===== config.mk =====
export PLATFORM = ihp-sg13g2
export DESIGN_NAME = alu_issue_ctrl
export DESIGN_NICKNAME = d
export VERILOG_FILES = /design/src/rtl/alu_issue_ctrl.sv
export SDC_FILE = /design/constraint.sdc
export NUM_CORES = 1
export LEC_CHECK = 0
export ABC_AREA = 1
export BUFFER_PORTS_ARGS = -buffer_cell sg13g2_buf_2
export CAP_MARGIN = 20
export CELL_PAD_IN_SITES_DETAIL_PLACEMENT = 0
export CELL_PAD_IN_SITES_GLOBAL_PLACEMENT = 1
export CORE_MARGIN = 20
export CORE_UTILIZATION = 43
export CTS_BUF_LIST = sg13g2_buf_2
export CTS_CLUSTER_DIAMETER = 100
export DETAILED_ROUTE_END_ITERATION = 12
export GPL_ROUTABILITY_DRIVEN = 0
export GPL_TIMING_DRIVEN = 1
export PLACE_DENSITY = 0.84
export SLEW_MARGIN = 0
export SYNTH_ARGS = -nofsm -noshare
export SYNTH_HDL_FRONTEND = slang
export SYNTH_SLANG_ARGS = --single-unit

===== constraint.sdc =====
create_clock -name clk -period 2.3 [get_ports clk]
set_clock_uncertainty 0.1 [all_clocks]
set_input_delay 0.345 -clock clk [delete_from_list [all_inputs] [get_ports clk]]
set_output_delay 0.345 -clock clk [all_outputs]
set_load 0.01 [all_outputs]

===== src/rtl/alu_issue_ctrl.sv =====
// rtl/alu_issue_ctrl.sv - ALU issue/capture sequencer with flag register and branch evaluation
module alu_issue_ctrl #(
    parameter int         DATA_WIDTH = 32,
    parameter logic [2:0] FLAG_RESET = 3'b000
) (
    input  logic                  clk,
    input  logic                  rst,
    input  logic                  op_valid,
    output logic                  op_ready,
    input  logic                  op_is_branch,
    input  logic [3:0]            op_func,
    input  logic                  op_var_shift,
    input  logic                  op_set_flags,
    input  logic [2:0]            br_cond,
    output logic [4:0]            alu_control,
    input  logic [DATA_WIDTH-1:0] alu_out,
    input  logic [2:0]            alu_flags,
    output logic [DATA_WIDTH-1:0] result,
    output logic                  result_we,
    output logic [2:0]            flags_q,
    output logic                  branch_taken,
    output logic                  done,
    output logic                  illegal_op
);

    localparam logic [1:0] S_IDLE    = 2'd0;
    localparam logic [1:0] S_ISSUE   = 2'd1;
    localparam logic [1:0] S_CAPTURE = 2'd2;
    localparam logic [1:0] S_BRANCH  = 2'd3;

    logic [1:0]            state_q, state_d;
    logic [3:0]            func_q, func_d;
    logic                  var_shift_q, var_shift_d;
    logic                  set_flags_q, set_flags_d;
    logic [2:0]            cond_q, cond_d;
    logic                  illegal_q, illegal_d;
    logic                  op_ready_q, op_ready_d;
    logic [4:0]            alu_control_q, alu_control_d;
    logic [DATA_WIDTH-1:0] result_q, result_d;
    logic                  result_we_q, result_we_d;
    logic [2:0]            flags_d;
    logic                  branch_taken_q, branch_taken_d;
    logic                  done_q, done_d;
    logic                  illegal_op_q, illegal_op_d;
    logic                  cond_met;
    logic                  func_legal;

    assign op_ready     = op_ready_q;
    assign alu_control  = alu_control_q;
    assign result       = result_q;
    assign result_we    = result_we_q;
    assign branch_taken = branch_taken_q;
    assign done         = done_q;
    assign illegal_op   = illegal_op_q;

    assign func_legal = (func_q <= 4'd8);

    // flags_q[0]=zero, [1]=sign, [2]=carry
    always_comb begin
        cond_met = 1'b0;
        case (cond_q)
            3'd0: cond_met = 1'b1;
            3'd1: cond_met = flags_q[0];
            3'd2: cond_met = ~flags_q[0];
            3'd3: cond_met = ~flags_q[1];
            3'd4: cond_met = flags_q[1];
            3'd5: cond_met = flags_q[2];
            3'd6: cond_met = ~flags_q[2];
            default: cond_met = 1'b0;
        endcase
    end

    always_comb begin
        state_d        = state_q;
        func_d         = func_q;
        var_shift_d    = var_shift_q;
        set_flags_d    = set_flags_q;
        cond_d         = cond_q;
        illegal_d      = illegal_q;
        op_ready_d     = op_ready_q;
        alu_control_d  = alu_control_q;
        result_d       = result_q;
        result_we_d    = 1'b0;
        flags_d        = flags_q;
        branch_taken_d = branch_taken_q;
        done_d         = 1'b0;
        illegal_op_d   = 1'b0;
        case (state_q)
            S_IDLE: begin
                if (op_valid) begin
                    func_d      = op_func;
                    var_shift_d = op_var_shift;
                    set_flags_d = op_set_flags;
                    cond_d      = br_cond;
                    op_ready_d  = 1'b0;
                    state_d     = op_is_branch ? S_BRANCH : S_ISSUE;
                end
            end
            S_ISSUE: begin
                alu_control_d = func_legal ? {var_shift_q && (func_q >= 4'd6), func_q} : 5'b0;
                illegal_d     = ~func_legal;
                state_d       = S_CAPTURE;
            end
            S_CAPTURE: begin
                result_d    = alu_out;
                result_we_d = ~illegal_q;
                // Carry is only meaningful from add; every other op leaves it alone.
                if (set_flags_q && !illegal_q) begin
                    flags_d[1:0] = alu_flags[1:0];
                    if (func_q == 4'd0) begin
                        flags_d[2] = alu_flags[2];
                    end
                end
                done_d       = 1'b1;
                illegal_op_d = illegal_q;
                op_ready_d   = 1'b1;
                state_d      = S_IDLE;
            end
            default: begin
                branch_taken_d = cond_met;
                done_d         = 1'b1;
                op_ready_d     = 1'b1;
                state_d        = S_IDLE;
            end
        endcase
    end

    always_ff @(posedge clk) begin
        if (rst) begin
            state_q        <= S_IDLE;
            func_q         <= 4'd0;
            var_shift_q    <= 1'b0;
            set_flags_q    <= 1'b0;
            cond_q         <= 3'd0;
            illegal_q      <= 1'b0;
            op_ready_q     <= 1'b1;
            alu_control_q  <= 5'b0;
            result_q       <= '0;
            result_we_q    <= 1'b0;
            flags_q        <= FLAG_RESET;
            branch_taken_q <= 1'b0;
            done_q         <= 1'b0;
            illegal_op_q   <= 1'b0;
        end else begin
            state_q        <= state_d;
            func_q         <= func_d;
            var_shift_q    <= var_shift_d;
            set_flags_q    <= set_flags_d;
            cond_q         <= cond_d;
            illegal_q      <= illegal_d;
            op_ready_q     <= op_ready_d;
            alu_control_q  <= alu_control_d;
            result_q       <= result_d;
            result_we_q    <= result_we_d;
            flags_q        <= flags_d;
            branch_taken_q <= branch_taken_d;
            done_q         <= done_d;
            illegal_op_q   <= illegal_op_d;
        end
    end

endmodule


==> results.md, run 1 <==
- # DRC: 0
- Max incr delay on CP: around 240 ps
- Commonest cells after routing, fill and taps aside: 109 x buf_2, 58 x inv_1, 57 x dfrbpq_1, 57 x tiehi, 53 x a21oi_1
- Cts repair resizes: 0
- Max-capacitance violation count: 0
- Final period demand of the worst path: around 1300 ps
- Status: finished, violations left
- Leakage power: 279 nW
- Post-CTS Hold Buffers: 0
- FP Rows: 26
- Die Height: 142 um
- Cells taking the most area after synthesis: dfrbpq_1 63%, a21oi_1 11%, o21ai_1 9.8%
- Endpoints failing setup: 0
- Most used cell, CP: buf_1
- GR Overflow Total: 0
- Largest net degree at the start of global routing: 17
- Worst path slowest cell: dfrbpq_1
- Slew HR: slightly above 90%
- Max-slew violations: 0
- Cell area after layout: 0.00591 sq mm
- CTS Root Cell: buf_2
- Multi-input logic area: around 0.0012 sq mm
- Critical Path Start Type: register
- Hold Crit Class: in -> reg
- Post-CTS Setup Inserts: 0
- Placed inst area: approximately 0.0057 sq mm
- Worst Hold Depth: 2
- First-pass GRT wire length: between 10000 and 15000 um
- Core area: between 0.009 and 0.01 sq mm
- TritonCTS Buffers: 17
- Die Area: ~0.02 sq mm
- Synth cell types: 20
- CTS clk-pin slew, worst paths: approximately 60 ps
- Data required, critical path: between 2000 and 2500 ps
- Ant. Diodes: 0
- Util after Layout: just under 60%
- Fill cell count: 550
- Clock sinks: 57
- Critical Path Fanout Max: 8
- Power density over the cells: between 300 and 400 mW/mm^2
- Flops & latches, synth: 57
- Tap Cells: 0
- WL/cell: between 20 and 25 um
- Sequential fraction of the synthesis area: between 60% and 70%
- Commonest non-fill, non-tap cell in the layout: buf_2
- RSZ-0062 raised after global routing: no
- Syn Inst Count: 262
- Initial antenna violation count: 0
- Number of I/O pins: 93
- Initial Utilization: about 45%
- Setup CP Type: reg -> reg
- Clock H-tree levels: 4
- Setup TNS: 0 ps
- Peak Freq: ~760 MHz
- Total routed wirelength: 9210 um
- Post-Layout Cell Count: ~440
- Worst slew pin tran: approximately 220 ps
- DR pass1 iterations: 4
- Final ANT Viol Nets: 0
- Reg2Reg Depth: 7
- Syn Area/Cell: between 15 and 20 sq um
- Post-synth top area cell: dfrbpq_1
- Endpoints failing hold: 0
- Initial DRC count: 83
- Synth warn: 1
- Top cell type's share of synthesized area: a little over three fifths
- Mapped Area: about 0.0044 sq mm
- Worst-case clock buffer depth: 2
- IO Port Bufs: between 90 and 100
- Storage cell area: 0.00279 sq mm
- GRT Total Usage: under 10%
- CTS tree: built
- Crit share post-route: 57.3%
- Drt via density: roughly 4.8
- Final HPWL DP: around 7600 um
- Number of global-route vias before repair: approximately 2200
- Maximum vdd drop: roughly 0.0025 V
- Clock latency on the worst-skew pair: between 300 and 400 ps
- Die Width: between 100 and 150 um
- Critical-path cell list: inv_2, nor2_2, buf_1, buf_1, buf_1, o21ai_1, a21oi_1
- Share of post-route cells with drive strength above 1: about a quarter
- Max-fanout violation count: 1
- Vias post-DR: between 2000 and 2500
- Crit path capture type: register
- CP Data Arrival Time: approximately 1400 ps
- Dpl cells: 417
- Layout Nets: about 480
- Synth-to-layout area growth: 33.0%
- Failing checks: fanout limit
## through the flow
| step | power, W | setup slack [ps] | hold slack, ps |
|---|---|---|---|
| 4_1_cts | 0.00203 | 969 | 39.3 |
| 3_5_place_dp | 0.00165 | 996 | 184 |
| 3_3_place_gp | 0.00165 | 1010 | 181 |
| 2_1_floorplan | 0.00156 | 1320 | 169 |
| 5_1_grt | 0.00209 | 867 | 13.3 |
| 6_report | 0.00201 | 983 | 54.6 |
## worst paths after layout
path                                              start                        end  slack [ps]
worst min-delay path                                rst  branch_taken$_SDFFE_PP0N_          50
worst max register to register  state_q[1]$_SDFFE_PP0P_    result[15]$_SDFFE_PP0P_         980
worst max-delay path            state_q[1]$_SDFFE_PP0P_    result[15]$_SDFFE_PP0P_         980
worst min register to register    op_ready$_SDFFE_PP1P_      op_ready$_SDFFE_PP1P_         200
## cells by family (layout without fill, tap and decap cells)
group	Yosys count	count (layout)	synth area share, %
AOI/OAI and AO/OA	104	104	21.4
buffers and inverters	65	188	8.95
DFF	57	57	62.9
and+or+nand+nor	35	35	6.66
other	1	57	0.163
## sequential cells by signal, summed over array words and instances (netlist names), 2 cells and up
name / count
result: 32
alu_control: 5
func_q: 4
cond_q: 3
flags_q: 3
state_q: 2
## worst max-delay path: cells and delay by family (launching register included)
family / cells / cell delay [ps]
AOI/OAI and AO/OA: 2 / 160
buffers and inverters: 4 / 570
DFF: 1 / 240
and+or+nand+nor: 1 / 110
## power by group
group / switching, W / internal, W
Sequential: 0.0000264 / 0.00142
Clock: 0.000232 / 0.000152
Combinational: 0.000106 / 0.0000782
## synthesized netlist by cell type (all sizes together)
master and number:
nand2 13, nor2 12, and3 1, tiehi 1, inv 52, a22oi 3
nor3 2, dfrbpq 57, nand3 4, nor2b 2, nor4 1, o21ai 48
buf 13, a21oi 53
## metal layers
| layer | track usage, % | routed length [um] | share of wire (%) | vias to the layer above |
|---|---|---|---|---|
| Metal2 | 16.9 | 5040 | 55 | 926 |
| Metal5 | 0 | 0 | 0 | - |
| Metal3 | 10.3 | 4110 | 45 | 14 |
| Metal1 | - | - | - | 1195 |
| Metal4 | 0 | 58 | 0.63 | 0 |
## final cells by class
cell class | count | area share, %
sequential | 57 | 47.3
multi-input combinational | 139 | 21.1
timing repair buffer | 112 | 16.6
tie | 57 | 7.00
inverter | 52 | 4.82
clock buffer | 17 | 2.61
clock inverter | 7 | 0.645
Note: power is estimated with default switching activity, not from simulation.
==> run 2, diff against run 1 <==
Settings changed: ABC_AREA 1 to 0, CORE_UTILIZATION 43 to 36, PLACE_DENSITY 0.84 to 0.74.
Clock period 2.3 ns to 1.05 ns, I/O delays scaled along.
==> run 2 against run 1 <==
Effect of this change: via count grew 10%; setup slack worse by 970 ps; critical path type is now in -> reg; worst hold slack better by 27 ps; sequential power grew 110%; the run still ends with fanout limit unresolved; clock power is 120% higher; combinational power grew to 2.6 times the previous value; die area grew 15%; wire length up 14%; synthesized area up 1.8%; largest cell class unchanged; utilization down 0.60 points.
==> results.md, run 2 <==
- Die Width: 152 um (+7.4%)
- Tap Cells: 0 (unchanged)
- Clock sinks: 57 (unchanged)
- Ant. Diodes: 0 (unchanged)
- Final period demand of the worst path: between 1000 and 1500 ps
- Commonest cells after routing, fill and taps aside: 118 x buf_2, 93 x nand2_1, 57 x tiehi
- Hold Crit Class: in -> reg
- Metal4 WL: 136 um (+130%)
- Worst-case clock buffer depth: 2 (unchanged)
- WL/cell: 20.9 um (+0.14%)
- Core area: 0.0118 sq mm (+19%)
- Cells taking the most area after synthesis: dfrbpq_1 62%, nand2_1 15%, a21oi_1 10%
- Fill cell count: 665 (+21%)
- Max reg flops: 32 (unchanged)
- Compound-gate portion of the synthesized area: 11.3% (-10 points)
- CP Data Arrival Time: 1110 ps (-300 ps)
- First-pass GRT wire length: 16300 um (+18%)
- # DRC: 0 (unchanged)
- CTS clk-pin slew, worst paths: 50 ps (about the same)
- Max-capacitance violation count: 0 (unchanged)
- Clock H-tree levels: 4 (unchanged)
- Critical Path Start Type: primary input
- Peak Freq: ~970 MHz
- Synth-to-layout area growth: 53.8%
- Multiplexer area fraction after synthesis: 0.401% (+0.40 points)
- Synth cell types: 24 (+20%)
- Leakage power: 345 nW (+24%)
- Post-synth top flop: dfrbpq_1
- Min Hold Slack: 81.5 ps (+26.9 ps)
- WL Metal2: 6180 um (+23%)
- Number of global-route vias before repair: 2531 (+15%)
- Initial DRC count: 71 (-14%)
- Syn Inst Count: 262 (unchanged)
- Post-synth top area cell: dfrbpq_1
- Clock latency on the worst-skew pair: 310 ps (about the same)
- CTS Root Cell: buf_2
- Endpoints failing hold: 0 (unchanged)
- Cell with the most instances after synthesis: nand2_1
- Largest net degree at the start of global routing: 17 (unchanged)
- Util after Layout: 58.8% (-0.60 points)
- Syn Area/Cell: 17.3 sq um (+1.8%)
- Max-fanout violation count: 1 (unchanged)
- Main combinational cell family by area after synthesis: simple AND/OR/NAND/NOR gates
- Synth top cells by count: 93 x nand2_1, 57 x dfrbpq_1, 50 x a21oi_1
- WL Metal3: 4140 um (+0.83%)
- Setup CP Type: in -> reg
- RSZ-0062 raised after global routing: no
- Maximum vdd drop: 0.00687 V (+180%)
- Vias post-DR: 2350 (+10%)
- Final ANT Viol Nets: 0 (unchanged)
- Power density over the cells: 631 mW/mm^2 (+85%)
- Sequential fraction of the synthesis area: 61.8% (-1.1 points)
- Synth warn: 1 (unchanged)
- Initial Utilization: 38.2% (-6.4 points)
- Final HPWL DP: 7960 um (+5.3%)
- Slew HR: 92.3% (+1.1 points)
- GR Overflow Total: 0 (unchanged)
- Post-Layout Cell Count: 500 (+13%)
- Worst Setup Slack, final: 15.8 ps (-967 ps)
- Share of post-route cells with drive strength above 1: 26.4% (+0.55 points)
- Endpoints failing setup: 0 (unchanged)
- Mapped Area: 0.00452 sq mm (+1.8%)
- Max-slew violations: 0 (unchanged)
- Flops & latches, synth: 57 (unchanged)
- Number of I/O pins: 93 (unchanged)
- Critical Path Fanout Max: 3 (-5)
- XOR/XNOR Fraction of Synth Area: 0% (unchanged)
- FP Rows: 28 (+7.7%)
- DR pass1 iterations: 4 (unchanged)
- Die Height: 152 um (+7.4%)
- Status: finished, violations left
- Drt via density: 4.70 (-2.9%)
- CTS tree: built
- Worst slew pin tran: 194 ps (-28.3 ps)
- Post-synthesis simple-gate area fraction: 22.5% (+16 points)
- Crit share post-route: a little over nine tenths
- IO Port Bufs: 92 (unchanged)
- Layout Nets: 543 (+12%)
- Data required, critical path: 1130 ps (-1260 ps)
- Crit path capture type: register
- Top cell type's share of synthesized area: 61.8% (-1.1 points)
- Dpl cells: 423 (+1.4%)
- Commonest non-fill, non-tap cell in the layout: buf_2
- Dpl ws: -45.0 ps (-1040 ps)
- Die Area: 0.0231 sq mm (+15%)
- Setup TNS: 0 ps (unchanged)
- GRT Total Usage: 6.35% (-0.22 points)
- TritonCTS Buffers: 17 (unchanged)
- Total routed wirelength: 10500 um (+14%)
- Failing checks: fanout limit
- Initial antenna violation count: 0 (unchanged)
-- run 2: cell count changes in the layout (fill, tap and decap cells not counted), moves of 5 or more --
cell           delta
buf_2             +9
dlygate4sd3_1    +49
inv_1            -47
nand2_1          +81
nand2b_1          +5
nor2_1            -8
o21ai_1          -43
-- run 2: metrics by stage --
step | power, W | instance area [sq um]
after floorplan | 0.00329 | 4930
after global placement | 0.00346 | 5880
after detailed placement | 0.00347 | 5880
after CTS | 0.00442 | 6870
after global routing | 0.00457 | 6950
final | 0.00439 | 6950
-- run 2: kinds of logic after synthesis --
family                 after synthesis
multiplexers                         1
other                                1
AO/OA/AOI/OAI                       56
flip-flops                          57
buffers and inverters               21
AND/OR/NAND/NOR                    126
-- run 2: worst max-delay path: stages --
cell	delay [ps]
dlygate4sd3_1	350
buf_2	90
a21oi_1	50
dlygate4sd3_1	380
nor3_1	80
-- run 2: cell type report --
cell class	count	area, sq um	area share [%]
clock inverter	7	38.1	0.548
timing repair buffer	175	1980	28.4
sequential	57	2800	40.2
multi-input combinational	183	1550	22.4
tie	57	414	5.95
inverter	4	21.8	0.313
clock buffer	17	154	2.22
-- run 2: worst paths after layout --
path / start / to / slack [ps] / cells after the start
worst max-delay path: op_valid / state_q[1]$_SDFFE_PP0P_ / 20 / 5
worst min-delay path: rst / result[6]$_SDFFE_PP0P_ / 80 / 3
worst max register to register: state_q[0]$_SDFFE_PP0P_ / state_q[1]$_SDFFE_PP0P_ / 30 / 4
worst min register to register: alu_control[2]$_SDFFE_PP0P_ / alu_control[2]$_SDFFE_PP0P_ / 200 / 2
-- run 2: repair_timing --
item | 4_1_cts | 5_1_grt
cloned | 0 | 0
resized for setup | 1 | 13
setup endpoints to repair | 9 | 45
hold buffers | 48 | 1
hold endpoints to repair | 48 | 1
setup buffers | 1 | 3
-- run 2: power by group --
part | internal (W) | switching, W
Sequential | 0.00304 | 0.0000368
Combinational | 0.000273 | 0.000209
Clock | 0.000333 | 0.000504
-- run 2: per-layer routing --
metal	track usage [%]	vias to the layer above	part of all wire [%]
Metal1	-	1321	-
Metal2	17.0	1006	59
Metal3	9.30	23	40
Metal4	0	0	1.3
Metal5	0	-	0
==> run 3, diff against run 2 <==
Settings changed: ABC_AREA 0 to unset, GPL_TIMING_DRIVEN 1 to 0.
==> run 3 against run 2 <==
Effect of this change: the flow finishes with violations (fanout limit, setup timing); clock power increased by 0.6%; critical path depth unchanged; register-to-register slack got worse by 40 ps; sequential power about the same; count of clock-buffer cells in the layout unchanged; power increased by 1.9%; utilization increased by 3.1 points; via count increased by 2.2%; sequential share of layout area decreased by 2.0 points; die area unchanged; global-route usage increased by 0.26 points; setup slack got worse by 23 ps; critical endpoint is now flags_q[2]$_SDFFE_PP0P_; largest cell class unchanged.
==> results.md, run 3 (synthesis results as in run 2) <==
- Status: finished, violations left
- Failing checks: fanout limit, setup timing
- Maximum vdd drop: 0.00588 V (-14%)
- First-pass GRT wire length: 16900 um (+3.6%)
- Placed inst area: 0.00587 sq mm (-0.22%)
- CTS tree: built
- Endpoints failing hold: 0 (unchanged)
- WL/cell: 21.5 um (+2.7%)
- IO Port Bufs: 91 (-1.1%)
- Reg2Reg Depth: 5 (+1)
- Routing usage on Metal2: 17.8% (+0.79 points)
- Slew HR: 90.9% (-1.4 points)
- GRT Total Usage: 6.61% (+0.26 points)
- # DRC: 0 (unchanged)
- Pint: 0.00369 W (+1.3%)
- Layout Nets: 557 (+2.6%)
- Clk pwr share: 18.8% (-0.3 points)
- Clock latency on the worst-skew pair: 310 ps (about the same)
- Worst-case clock buffer depth: 2 (unchanged)
- Fill cell count: 672 (+1.1%)
- Commonest cells after routing, fill and taps aside: 115 x buf_2, 75 x nand2_1, 57 x tiehi
- WL Metal3: 4380 um (+5.8%)
- Critical Path Sink: flags_q[2]$_SDFFE_PP0P_
- Crit path depth: 5 (unchanged)
- Clock H-tree levels: 4 (unchanged)
- TritonCTS Buffers: 17 (unchanged)
- WL Metal2: 6550 um (+6.0%)
- FF-to-FF setup slack: -7 ps (-40 ps)
- Worst slew pin tran: 228 ps (+34.8 ps)
- Die Height: 152 um (unchanged)
- Worst Setup Slack, final: -7.34 ps (-23.1 ps)
- CP Data Arrival Time: 1150 ps (+40 ps)
- Synth-to-layout area growth: 61.8%
- Crit path from: state_q[0]$_SDFFE_PP0P_
- Cell family with most CP delay: simple AND/OR/NAND/NOR gates
- GR Overflow Total: 0 (unchanged)
- CTS clk-pin slew, worst paths: 50 ps (about the same)
- FP Rows: 28 (unchanged)
- Max reg flops: 32 (unchanged)
- Core area: 0.0118 sq mm (unchanged)
- Reg power frac: 68.6% (-1.4 points)
- Final period demand of the worst path: 1060 ps (+23.1 ps)
- Max-slew violations: 0 (unchanged)
- Initial Utilization: 38.2% (unchanged)
- Max-capacitance violation count: 0 (unchanged)
- Peak Freq: 946 MHz (-2.2%)
- Number of I/O pins: 93 (unchanged)
- Metal4 Resource Use GR: 0% (unchanged)
- Critical Path Start Type: register
- Endpoints failing setup: 1 (+1)
- Metal4 WL: 100 um (-26%)
- Max-fanout violation count: 1 (unchanged)
- RSZ-0062 raised after global routing: yes
- Max incr delay on CP: 200 ps (-180 ps)
- Die Width: 152 um (unchanged)
- Crit path capture type: register
- Critical-path cell list: nand2b_1, buf_8, nor4_2, mux2_1, nor2b_2
- Final HPWL DP: 8110 um (+1.9%)
- Worst path slowest cell: dfrbpq_2
- Final ANT Viol Nets: 0 (unchanged)
- Largest net degree at the start of global routing: 17 (unchanged)
- Commonest non-fill, non-tap cell in the layout: buf_2
- Vias post-DR: 2401 (+2.2%)
- Number of global-route vias before repair: 2531 (unchanged)
- Cell area after layout: 0.00732 sq mm (+5.2%)
- Share of post-route cells with drive strength above 1: 32.3% (+5.9 points)
- Data required, critical path: 1150 ps (+20 ps)
- DR pass1 iterations: 4 (unchanged)
- P_sw: 0.000786 W (+4.9%)
- Total routed wirelength: 11000 um (+5.5%)
- Clock sinks: 57 (unchanged)
- Leakage power: 323 nW (-6.4%)
- Initial DRC count: 71 (unchanged)
- Tap Cells: 0 (unchanged)
- Switching share of total power: 17.6% (+0.50 points)
- Metal3 Use GR: 9.61% (+0.31 points)
- Combinational power share: 12.6% (+1.6 points)
- Min Hold Slack: 42.2 ps (-39.3 ps)
- Initial antenna violation count: 0 (unchanged)
- Ant. Diodes: 0 (unchanged)
- Hold Crit Class: in -> reg
- Drt via density: 4.67 (-0.61%)
- Critical Path Fanout Max: 5 (+2)
- CTS Root Cell: buf_2
- Setup TNS: -7.34 ps (-7.34 ps)
- Power density over the cells: 612 mW/mm^2 (-3.1%)
- Die Area: 0.0231 sq mm (unchanged)
- Critical R2R Launch: state_q[0]$_SDFFE_PP0P_
- Setup CP Type: reg -> reg
- Crit path buffers/inverters: 1 (-2)
- Worst reg2reg endpoint: flags_q[2]$_SDFFE_PP0P_
- Most used routing layer: Metal2
- Crit share post-route: 101% (+2.2 points)
## run 3: power by group through the flow
stage | Sequential [W] | Combinational (W) | Clock (W)
detailed placement | 0.00311 | 0.000355 | 0
global route | 0.00307 | 0.000614 | 0.000969
global placement | 0.00311 | 0.000334 | 0
finish | 0.00307 | 0.000562 | 0.000842
CTS | 0.00307 | 0.000512 | 0.000866
floorplan | 0.00312 | 0.000169 | 0
## run 3: layout make-up
cell class,count,area (sq um),area share (%)
sequential,57,2800,38.2
timing repair buffer,176,2040,27.9
multi-input combinational,183,1690,23.1
tie,57,414,5.65
buffer,13,165,2.26
clock buffer,17,154,2.11
clock inverter,7,38.1,0.521
inverter,4,21.8,0.298
## run 3: stage by stage
stage	total power [W]	instances	util (%)	worst slack (ps)
6_report	0.00447	514	61.8	-7.34
4_1_cts	0.00445	508	59.7	-70.8
5_1_grt	0.00465	514	61.8	-52.0
3_5_place_dp	0.00347	425	49.6	-523
3_3_place_gp	0.00344	409	48.6	-58.8
2_1_floorplan	0.00329	318	-	32.0
## run 3: metal layers
metal / part of all wire (%) / vias up
Metal1: - / 1357
Metal2: 59 / 1023
Metal3: 40 / 19
Metal4: 0.91 / 2
Metal5: 0.054 / -
## run 3: timing repair
action	in CTS	in global routing
hold endpoints to repair	48	0
hold buffers	47	0
pin swaps	2	14
endpoints found under the setup margin	51	42
gates resized for setup	36	50
setup buffers	14	13
## run 3: worst min path at each step
stage / slack, ps / start / cells past startpoint / endpoint
after global placement: 180 / alu_control[0]$_SDFFE_PP0P_ / 2 / alu_control[0]$_SDFFE_PP0P_
after CTS: 30 / rst / 3 / result[21]$_SDFFE_PP0P_
after floorplan: 160 / illegal_q$_SDFFE_PP0P_ / 1 / result_we$_SDFF_PP0_
after detailed placement: 190 / alu_control[2]$_SDFFE_PP0P_ / 2 / alu_control[2]$_SDFFE_PP0P_
final: 40 / rst / 3 / result[21]$_SDFFE_PP0P_
after global routing: 20 / rst / 3 / result[21]$_SDFFE_PP0P_
## run 3: worst register-to-register path, stage by stage (launching register included)
cell and delay [ps]:
dfrbpq_2 200, nand2b_1 110, buf_8 100, nor4_2 160, mux2_1 190, nor2b_2 80
